File: src/rtl/ddr_pkg.sv
// Shared DDR controller types and timing defaults: refresh command codes,
// refresh sequencer states and a counter-width helper.
package ddr_pkg;

    typedef enum logic [1:0] {
        CMD_NOP  = 2'd0,
        CMD_PREA = 2'd1,
        CMD_REF  = 2'd2
    } ref_cmd_e;

    typedef enum logic [2:0] {
        IDLE,
        DRAIN,
        PRE_REQ,
        PRE_WAIT,
        REF_REQ,
        RFC_WAIT,
        CLEAR
    } ref_state_e;

    // Timing defaults in controller clock cycles.
    localparam int T_RP_DEF   = 15;
    localparam int T_RFC_DEF  = 350;
    localparam int T_REFI_DEF = 7800;

    // Bits needed to hold the larger of two cycle counts without wrapping.
    function automatic int cnt_width(input int a, input int b);
        int m;
        m = (a > b) ? a : b;
        return (m < 1) ? 1 : $clog2(m + 1);
    endfunction

endpackage

File: src/rtl/ctrl_refresh_sched_if.sv
// Refresh-path command request towards the command arbiter (valid/grant).
interface ctrl_refresh_sched_if;
    import ddr_pkg::*;

    logic     ref_cmd_valid;
    ref_cmd_e ref_cmd;
    logic     cmd_grant;

    modport master (output ref_cmd_valid, output ref_cmd, input cmd_grant);
    modport slave  (input ref_cmd_valid, input ref_cmd, output cmd_grant);

endinterface

File: src/rtl/ctrl_refresh_timer.sv
// Loadable saturating down-counter shared by the tRP and tRFC waits.
module ctrl_refresh_timer #(
    parameter int W = 9
) (
    input  logic         CK_t,
    input  logic         rst,
    input  logic         load,
    input  logic [W-1:0] load_val,
    output logic         zero,
    output logic         last
);

    logic [W-1:0] cnt;

    // Load wins over counting; stop at zero instead of wrapping.
    always_ff @(posedge CK_t or posedge rst) begin
        if (rst)
            cnt <= '0;
        else if (load)
            cnt <= load_val;
        else if (cnt != '0)
            cnt <= cnt - 1'b1;
    end

    assign zero = (cnt == '0);
    assign last = (cnt <= W'(1));

endmodule

File: src/rtl/ctrl_refresh_sched.sv
// All-bank refresh sequencer: drain traffic, PREA if any bank is open,
// REF, wait tRFC, then pulse clear_refresh to restart the interval counter.
module ctrl_refresh_sched
    import ddr_pkg::*;
#(
    parameter int NUM_BANKS = 16,
    parameter int T_RP      = T_RP_DEF,
    parameter int T_RFC     = T_RFC_DEF,
    parameter int MAX_DRAIN = 64
) (
    input  logic                 CK_t,
    input  logic                 rst,
    input  logic                 refresh_almost,
    input  logic                 refresh_rdy,
    input  logic                 txn_busy,
    input  logic [NUM_BANKS-1:0] bank_open,
    ctrl_refresh_sched_if.master cmd_bus,
    output logic                 refresh_hold,
    output logic                 refresh_active,
    output logic                 clear_refresh,
    output logic                 drain_timeout
);

    localparam int CNT_W = cnt_width((T_RFC > T_RP) ? T_RFC : T_RP, MAX_DRAIN);

    ref_state_e       state, state_nxt;
    logic [CNT_W-1:0] drain_cnt;
    logic             just_cleared;
    logic             tmr_load;
    logic [CNT_W-1:0] tmr_val;
    logic             tmr_zero;
    logic             tmr_last;

    ctrl_refresh_timer #(.W(CNT_W)) u_timer (
        .CK_t     (CK_t),
        .rst      (rst),
        .load     (tmr_load),
        .load_val (tmr_val),
        .zero     (tmr_zero),
        .last     (tmr_last)
    );

    // State register; reset drops straight back to IDLE without a clear pulse.
    always_ff @(posedge CK_t or posedge rst) begin
        if (rst)
            state <= IDLE;
        else
            state <= state_nxt;
    end

    // Cycles spent in DRAIN, restarted on every entry, saturating.
    always_ff @(posedge CK_t or posedge rst) begin
        if (rst)
            drain_cnt <= '0;
        else if (state != DRAIN)
            drain_cnt <= '0;
        else if (drain_cnt != CNT_W'(MAX_DRAIN))
            drain_cnt <= drain_cnt + 1'b1;
    end

    // Sticky flag once DRAIN has lasted MAX_DRAIN cycles; only reset clears it.
    always_ff @(posedge CK_t or posedge rst) begin
        if (rst)
            drain_timeout <= 1'b0;
        else if (state == DRAIN && drain_cnt == CNT_W'(MAX_DRAIN - 1))
            drain_timeout <= 1'b1;
    end

    // Marks the cycle after CLEAR, while the refresh counter is still
    // dropping its almost/rdy flags, so IDLE does not retrigger on them.
    always_ff @(posedge CK_t or posedge rst) begin
        if (rst)
            just_cleared <= 1'b0;
        else
            just_cleared <= (state == CLEAR);
    end

    // Next state, timer loads and state-decoded outputs.
    always_comb begin
        state_nxt              = state;
        tmr_load               = 1'b0;
        tmr_val                = '0;
        cmd_bus.ref_cmd_valid  = 1'b0;
        cmd_bus.ref_cmd        = CMD_NOP;
        refresh_hold           = (state != IDLE);
        refresh_active         = 1'b0;
        clear_refresh          = 1'b0;
        case (state)
            IDLE: begin
                if (!just_cleared && (refresh_almost || refresh_rdy))
                    state_nxt = DRAIN;
            end
            DRAIN: begin
                // bank_open only matters here; hold already blocks activates.
                if (refresh_rdy && !txn_busy)
                    state_nxt = (|bank_open) ? PRE_REQ : REF_REQ;
            end
            PRE_REQ: begin
                refresh_active        = 1'b1;
                cmd_bus.ref_cmd_valid = 1'b1;
                cmd_bus.ref_cmd       = CMD_PREA;
                if (cmd_bus.cmd_grant) begin
                    state_nxt = PRE_WAIT;
                    tmr_load  = 1'b1;
                    tmr_val   = CNT_W'(T_RP - 1);
                end
            end
            PRE_WAIT: begin
                // Leave one count early so REF is requested exactly T_RP
                // cycles after the PREA grant cycle.
                refresh_active = 1'b1;
                if (tmr_last)
                    state_nxt = REF_REQ;
            end
            REF_REQ: begin
                refresh_active        = 1'b1;
                cmd_bus.ref_cmd_valid = 1'b1;
                cmd_bus.ref_cmd       = CMD_REF;
                if (cmd_bus.cmd_grant) begin
                    state_nxt = RFC_WAIT;
                    tmr_load  = 1'b1;
                    tmr_val   = CNT_W'(T_RFC - 1);
                end
            end
            RFC_WAIT: begin
                // Full T_RFC wait cycles before CLEAR.
                refresh_active = 1'b1;
                if (tmr_zero)
                    state_nxt = CLEAR;
            end
            CLEAR: begin
                clear_refresh = 1'b1;
                state_nxt     = IDLE;
            end
            default: state_nxt = IDLE;
        endcase
    end

endmodule
File: src/flat_wrapper.sv
// flat-port wrapper written by rule: the top's interface ports become plain ports
module ctrl_refresh_sched_flat import ddr_pkg::*;
#(
    parameter int NUM_BANKS = 16,
    parameter int T_RP      = T_RP_DEF,
    parameter int T_RFC     = T_RFC_DEF,
    parameter int MAX_DRAIN = 64
)
  (CK_t, rst, refresh_almost, refresh_rdy, txn_busy, bank_open, refresh_hold, refresh_active, clear_refresh, drain_timeout, cmd_bus_ref_cmd_valid, cmd_bus_ref_cmd, cmd_bus_cmd_grant);
  ctrl_refresh_sched_if cmd_bus_i ();
  input  logic CK_t;
  input  logic rst;
  input  logic refresh_almost;
  input  logic refresh_rdy;
  input  logic txn_busy;
  input  logic [NUM_BANKS-1:0] bank_open;
  output logic refresh_hold;
  output logic refresh_active;
  output logic clear_refresh;
  output logic drain_timeout;
  output wire logic [$bits(cmd_bus_i.ref_cmd_valid)-1:0] cmd_bus_ref_cmd_valid;
  output wire logic [$bits(cmd_bus_i.ref_cmd)-1:0] cmd_bus_ref_cmd;
  input wire logic [$bits(cmd_bus_i.cmd_grant)-1:0] cmd_bus_cmd_grant;
  assign cmd_bus_ref_cmd_valid = cmd_bus_i.ref_cmd_valid;
  assign cmd_bus_ref_cmd = cmd_bus_i.ref_cmd;
  assign cmd_bus_i.cmd_grant = cmd_bus_cmd_grant;
  ctrl_refresh_sched #(.NUM_BANKS(NUM_BANKS), .T_RP(T_RP), .T_RFC(T_RFC), .MAX_DRAIN(MAX_DRAIN)) u_core (.CK_t(CK_t), .rst(rst), .refresh_almost(refresh_almost), .refresh_rdy(refresh_rdy), .txn_busy(txn_busy), .bank_open(bank_open), .cmd_bus(cmd_bus_i), .refresh_hold(refresh_hold), .refresh_active(refresh_active), .clear_refresh(clear_refresh), .drain_timeout(drain_timeout));
endmodule
File: config.mk
export PLATFORM = ihp-sg13g2
export DESIGN_NAME = ctrl_refresh_sched_flat
export DESIGN_NICKNAME = d
export VERILOG_FILES = /design/src/rtl/ddr_pkg.sv /design/src/rtl/ctrl_refresh_sched_if.sv /design/src/rtl/ctrl_refresh_timer.sv /design/src/rtl/ctrl_refresh_sched.sv /design/src/flat_wrapper.sv
export SDC_FILE = /design/constraint.sdc
export NUM_CORES = 1
export LEC_CHECK = 0
export ABC_AREA = 1
export BUFFER_PORTS_ARGS = -buffer_cell sg13g2_buf_2
export CAP_MARGIN = 25
export CORE_ASPECT_RATIO = 0.7
export CORE_UTILIZATION = 35
export CTS_BUF_LIST = sg13g2_buf_16
export DETAILED_ROUTE_END_ITERATION = 6
export GPL_TIMING_DRIVEN = 0
export PLACE_DENSITY = 0.66
export SETUP_SLACK_MARGIN = 0.1
export SLEW_MARGIN = 20
export SYNTH_ARGS = -nofsm -noshare
export SYNTH_HDL_FRONTEND = slang
export SYNTH_HIERARCHICAL = 1
export SYNTH_SLANG_ARGS = --single-unit
File: constraint.sdc
create_clock -name CK_t -period 2.6 [get_ports CK_t]
set_input_delay 0 -clock CK_t [delete_from_list [all_inputs] [get_ports CK_t]]
set_output_delay 0 -clock CK_t [all_outputs]
set_load 0.005 [all_outputs]
==> out/results.ini, run 1 <==
[run_status]
status = finished clean

[clock_tree]
clock_tree.root_cell = buf_16
clockBufferDepth = 2
postCtsSetupBuffers = 0
cts_tree = done
cts_hold_buf = 0
cts-resized-gates = 0
clock-sinks = 23
htreeDepth = 2
clk_pin_slew_ns = 0.02
clock_latency_ns = 0.14
cts_buffers = 5

[power_and_ir_drop]
powerDensity_nw_per_um2 = 496
p_sw_w = 0.000434
max-vdd-ir-drop_mv = 3.30
intPower_w = 0.00110
switching_share_pct = 28.3
leakage_nw = 251
p_comb_share_pct = 29.0
p_clk_share_pct = 25.4
pwr-share-seq_pct = 45.6

[floorplan]
dieWidth_um = 137
tap_cells = 0
core_area_sq_um = 6920
die_y_um = 106
row_count = 18
ios = 29
initial_core_util_pct = 36.8
fp.dieArea_sq_um = 14600

[job]
drv_cap = 0

[worst_setup_path]
path_buf_inv = 5
crit_type = flop to flop
crit_arrival_ns = 1.65
start_kind = flop
startpoint = u_core/state[1]$_DFFE_PP0P_
reg2reg_setup_slack_ns = 0.96
cp_slowest_cell = dfrbpq_1
crit_path_cell_trace = inv_4 -> nand3_1 -> a21oi_1 -> buf_8 -> buf_1 -> inv_2 -> buf_1 -> nor2b_1 -> nand2_1 -> nand2_1 -> nor2b_1
reg2reg_from = u_core/state[1]$_DFFE_PP0P_
critPathTopFamily = buffers and inverters
cp-end-kind = flop
cp.required_ns = 2.61
max_stage_delay_ns = 0.25
critPathMaxFanout = 8

[synth]
synth_top_area_share_pct = 44.2
synth_common_cells = 43 x nor2_1, 42 x nand2_1, 23 x dfrbpq_1
synth_area_leader_cell = dfrbpq_1
yosysMostFrequentCell = nor2_1
avgSynthCellArea_sq_um = 12.9
synth-main-ff-cell = dfrbpq_1
synthTopCellsByArea = dfrbpq_1 44%, nor2_1 12%, nand2_1 12%
syn_inst = 198
synth_area_sq_um = 2550
yosys_warnings = 5
ys_seq_area_share_pct = 44.2
ys_ff_latch = 23
yosys.cell_types.count = 25

[timing]
timing.fmax_mhz = 609
fanout_violations = 0
finalMaxSlewViolations = 0
finalSetupTns_ns = 0
slew_headroom_pct = 90.6
worst_pin_slew_ns = 0.236
skew_ns = 0.00242
finalSetupViolations = 0
hold_violations = 0
rsz0062_at_grt = false
period_share_pct = 63.2
layout_min_cycle_time_ns = 1.64

[place]
placed_cell_area_sq_um = 2860
io_buffer_count = 28
place_congestion = 0.558
dp_cells = 233
hpwlAfterDp_mm = 3.74

[global_routing]
grt_antenna_before_repair = 0
grt_pass1_vias = 1373
grt_pass1_wl_mm = 7.74
gr-total-overflow = 0
grt_max_degree = 9
grt_usage_pct = 4.89

[finish]
design_area_sq_um = 3090
nNetsFinal = 262
fin_util_pct = 44.6
instances_no_fill = 239
antenna_cells = 0
area_growth_pct = 21.1
nFillCells = 449
drive_gt1_share_pct = 22.6

[routing]
vias = 1282
dr.first_iter.drc_count = 37
via_per_inst = 5.36
routed_wl_mm = 4.61
drt_pass1_iterations = 4
wl_per_cell_um = 19.3
drc_errors = 0
ant_nets = 0

[min_path]
min_path_type = input pin to asynchronous set/reset pin

[final timing paths]
check | end | cells past startpoint
worst max-delay path | u_core/u_timer/cnt[7]$_DFFE_PP0P_ | 11
worst min-delay path | u_core/u_timer/cnt[6]$_DFFE_PP0P_ | 2
worst max register to register | u_core/u_timer/cnt[7]$_DFFE_PP0P_ | 11
worst min register to register | u_core/drain_cnt[0]$_DFFE_PP0P_ | 1
max in group asynchronous | u_core/u_timer/cnt[7]$_DFFE_PP0P_ | 3
min in group CK_t | u_core/u_timer/cnt[1]$_DFFE_PP0P_ | 5
[per-layer routing]
metal	wire [um]	track usage, %	part of all wire, %
Metal5	0	0	0
Metal4	67	0	1.5
Metal3	2560	9.35	56
Metal2	1980	10.3	43
[logic make-up (layout without fill, tap and decap cells)]
kind of cell | Yosys count | after routing | share of synthesized area, %
AO/OA/AOI/OAI | 17 | 17 | 6.19
XOR/XNOR | 1 | 1 | 0.569
buffers and inverters | 27 | 67 | 7.25
flip-flops | 23 | 23 | 44.2
other | 1 | 2 | 0.284
AND/OR/NAND/NOR | 129 | 129 | 41.5
[area by class of cell]
cell class / count / area [sq um] / share of cell area [%]
Timing Repair Buffer: 34 / 298 / 9.64
Clock inverter: 1 / 5.44 / 0.176
Multi-Input combinational cell: 147 / 1230 / 39.9
Buffer: 2 / 38.1 / 1.23
Clock buffer: 5 / 227 / 7.34
Inverter: 25 / 147 / 4.76
Sequential cell: 23 / 1130 / 36.5
Tie cell: 2 / 14.5 / 0.470
[registers in the layout (all words and copies together), names as in the netlist]
signal and flops:
u_core/drain_cnt 9, u_core/u_timer/cnt 9, u_core/state 3, u_core/drain_timeout 1, u_core/just_cleared 1
[power by group through the flow]
stage	Combinational (W)	Clock, W	Sequential, W
final	0.000443	0.000389	0.000698
after global routing	0.000503	0.000411	0.000710
after CTS	0.000445	0.000397	0.000697
after detailed placement	0.000443	0	0.000700
after global placement	0.000423	0	0.000698
after floorplan	0.000321	0	0.000682
[metrics by stage]
step                hold WS (ns)  worst slack [ns]  total power (W)
CTS                       0.0802             0.960          0.00154
global placement           0.244              1.26          0.00112
floorplan                  0.161              1.52          0.00100
finish                    0.0899             0.958          0.00153
detailed placement         0.225             0.976          0.00114
global route              0.0934             0.806          0.00162
[cell usage in the layout, fill, tap and decap left out, types with 2 or more instances in the layout]
cell,synthesis,routed
buf_1,0,6
nor2_2,5,5
buf_16,0,5
nand3_1,9,9
nor2b_1,4,4
inv_1,21,22
a21oi_1,6,6
and2_1,2,2
o21ai_1,10,10
buf_2,0,28
nor2_1,43,43
inv_2,3,3
nand2_2,7,7
nand2_1,42,42
nor3_1,10,10
tielo,1,2
nor2b_2,2,2
dfrbpq_1,23,23
Note: power is estimated with default switching activity, not from simulation.
==> inputs of run 2 (changes only) <==
- clock period: 2.6 -> 1.6 ns (I/O delays scaled with it)
==> run 2 against run 1 <==
Flip-flop and latch count did not move. First-iteration DRC count rose by 11%. Worst hold slack barely moved. Sequential power rose by 62%. Register-to-register slack got worse by 0.71 ns. Final area rose by 1.2%. Routed wire length rose by 1.4%. Power rose by 64%. Count of clock-buffer cells in the layout did not move. Critical path type unchanged. Clock power rose by 62%. Worst setup slack got worse by 0.71 ns. Highest routed layer unchanged. Clock skew barely moved.
==> out/results.ini, run 2 (synthesis gave the netlist of run 1 again) <==
[finish]
reg_top3 = u_core/drain_cnt: 9 flops, u_core/u_timer/cnt: 9 flops, u_core/state: 3 flops  ; unchanged
layout_common_cells = 43 x nor2_1, 42 x nand2_1, 29 x buf_2  ; was 43 x nor2_1, 42 x nand2_1, 28 x buf_2
nNetsFinal = 266  ; was 262
drive_gt1_share_pct = 23.0  ; was 22.6%
layout_commonest_cell = nor2_1  ; unchanged
area_growth_pct = 22.5  ; was 21.1%
antenna_cells = 0  ; unchanged
nFillCells = 452  ; was 449

[routing]
vias = 1289  ; was 1282
dr_wl_metal3_mm = 2.57  ; was 2.56 mm
drt_pass1_iterations = 4  ; unchanged
wl_metal4_um = 13  ; was 67 um
via_per_inst = 5.30  ; was 5.36
dr.first_iter.drc_count = 41  ; was 37
drc_errors = 0  ; unchanged
routed_wl_mm = 4.67  ; was 4.61 mm
ant_nets = 0  ; unchanged
wl_per_cell_um = 19.2  ; was 19.3 um
wl_metal2_mm = 2.09  ; was 1.98 mm

[global_routing]
grt_max_degree = 9  ; unchanged
grt_pass1_vias = 1382  ; was 1373
grt_usage_pct = 4.90  ; was 4.89%
grt_antenna_before_repair = 0  ; unchanged
grt_pass1_wl_mm = 7.76  ; was 7.74 mm
gr-total-overflow = 0  ; unchanged

[run_status]
status = finished clean  ; unchanged

[power_and_ir_drop]
powerDensity_nw_per_um2 = 802  ; was 496 nW/um^2
max-vdd-ir-drop_mv = 5.36  ; was 3.30 mV
leakage_nw = 249  ; was 251 nW

[clock_tree]
clock_tree.root_cell = buf_16  ; unchanged
clock-sinks = 23  ; unchanged
clock_latency_ns = 0.14  ; about the same
cts_tree = done  ; unchanged
htreeDepth = 2  ; unchanged
clk_pin_slew_ns = 0.02  ; about the same
clockBufferDepth = 2  ; unchanged
cts_buffers = 5  ; unchanged
cts_hold_buf = 0  ; unchanged

[worst_setup_path]
crit_arrival_ns = 1.37  ; was 1.65 ns
cp.required_ns = 1.61  ; was 2.61 ns
start_kind = flop  ; unchanged
critPathMaxFanout = 8  ; unchanged
crit_type = flop to flop  ; unchanged
cp-end-kind = flop  ; unchanged

[timing]
layout_setup_ws_ns = 0.244  ; was 0.958 ns
slew_headroom_pct = 90.6  ; about the same
worst_pin_slew_ns = 0.236  ; about the same
hold_violations = 0  ; unchanged
period_share_pct = 84.8  ; was 63.2%
fanout_violations = 0  ; unchanged
finalSetupViolations = 0  ; unchanged
timing.fmax_mhz = 737  ; was 609 MHz
finalMaxSlewViolations = 0  ; unchanged
rsz0062_at_grt = false  ; unchanged
finalSetupTns_ns = 0  ; unchanged
layout_min_cycle_time_ns = 1.36  ; was 1.64 ns
skew_ns = 0.00243  ; was 0.00242 ns

[floorplan]
dieWidth_um = 137  ; unchanged
row_count = 18  ; unchanged
fp.dieArea_sq_um = 14600  ; unchanged
ios = 29  ; unchanged
die_y_um = 106  ; unchanged
tap_cells = 0  ; unchanged
initial_core_util_pct = 36.8  ; unchanged
core_area_sq_um = 6920  ; unchanged

[place]
io_buffer_count = 28  ; unchanged
place_worst_setup_slack_ns = -0.0243  ; was 0.976 ns
place_congestion = 0.558  ; unchanged
hpwlAfterDp_mm = 3.74  ; unchanged

[job]
drv_cap = 0  ; unchanged

[min_path]
min_path_type = input pin to asynchronous set/reset pin  ; unchanged

run 2: where the power goes:
group	total, W	switching [W]	internal, W
Combinational	0.000741	0.000429	0.000312
Sequential	0.00113	0.000107	0.00103
Clock	0.000631	0.000174	0.000456
Total	0.00250	0.000711	0.00179
run 2: worst paths after layout:
path / startpoint / to / slack (ns) / cells past startpoint
max: u_core/state[0]$_DFFE_PP0P_ / u_core/u_timer/cnt[7]$_DFFE_PP0P_ / 0.24 / 11
min: rst / u_core/u_timer/cnt[6]$_DFFE_PP0P_ / 0.09 / 2
max reg2reg: u_core/state[0]$_DFFE_PP0P_ / u_core/u_timer/cnt[7]$_DFFE_PP0P_ / 0.24 / 11
min reg2reg: u_core/drain_cnt[0]$_DFFE_PP0P_ / u_core/drain_cnt[0]$_DFFE_PP0P_ / 0.28 / 1
max in group asynchronous: rst / u_core/u_timer/cnt[7]$_DFFE_PP0P_ / 1.21 / 3
min in group CK_t: cmd_bus_cmd_grant / u_core/u_timer/cnt[1]$_DFFE_PP0P_ / 0.19 / 5
run 2: layer usage:
layer   up-vias  global-route usage, %  part of all wire (%)
Metal1      722                      -                     -
Metal2      559                   10.4                    45
Metal3        8                   9.35                    55
Metal4        0                      0                  0.28
Metal5        -                      0                     0
run 2: area by class of cell:
cell class                 instances  area (sq um)  area share (%)
clock inverter                     1          5.44           0.174
tie                                2          14.5           0.465
multi-input combinational        147          1240            39.6
buffer                             2          38.1            1.22
inverter                          25           147            4.70
timing repair buffer              38           328            10.5
sequential                        23          1130            36.1
clock buffer                       5           227            7.26
run 2: critical path, cell delays in order, from the launching register on:
cell and delay (ns):
dfrbpq_1 0.23, inv_1 0.07, nand3_1 0.14, a21oi_2 0.12, buf_8 0.09, buf_2 0.11
inv_2 0.04, buf_1 0.15, nor2b_1 0.12, nand2_1 0.05, nand2_1 0.05, nor2b_1 0.06
run 2: timing repair:
item,4_1_cts,5_1_grt
gates resized for setup,1,1
setup buffers,2,2
pin swaps,2,0
setup endpoints to repair,8,5
run 2: stage by stage:
| stage | instances | hold WS, ns | instance area (sq um) | util, % | power, W |
|---|---|---|---|---|---|
| after floorplan | 199 | 0.161 | 2560 | - | 0.00163 |
| final | 243 | 0.0894 | 3120 | 45.1 | 0.00250 |
| after global routing | 243 | 0.0934 | 3120 | 45.1 | 0.00266 |
| after global placement | 227 | 0.244 | 2810 | 40.6 | 0.00182 |
| after CTS | 241 | 0.0802 | 3110 | 44.9 | 0.00251 |
| after detailed placement | 233 | 0.225 | 2860 | 41.2 | 0.00186 |
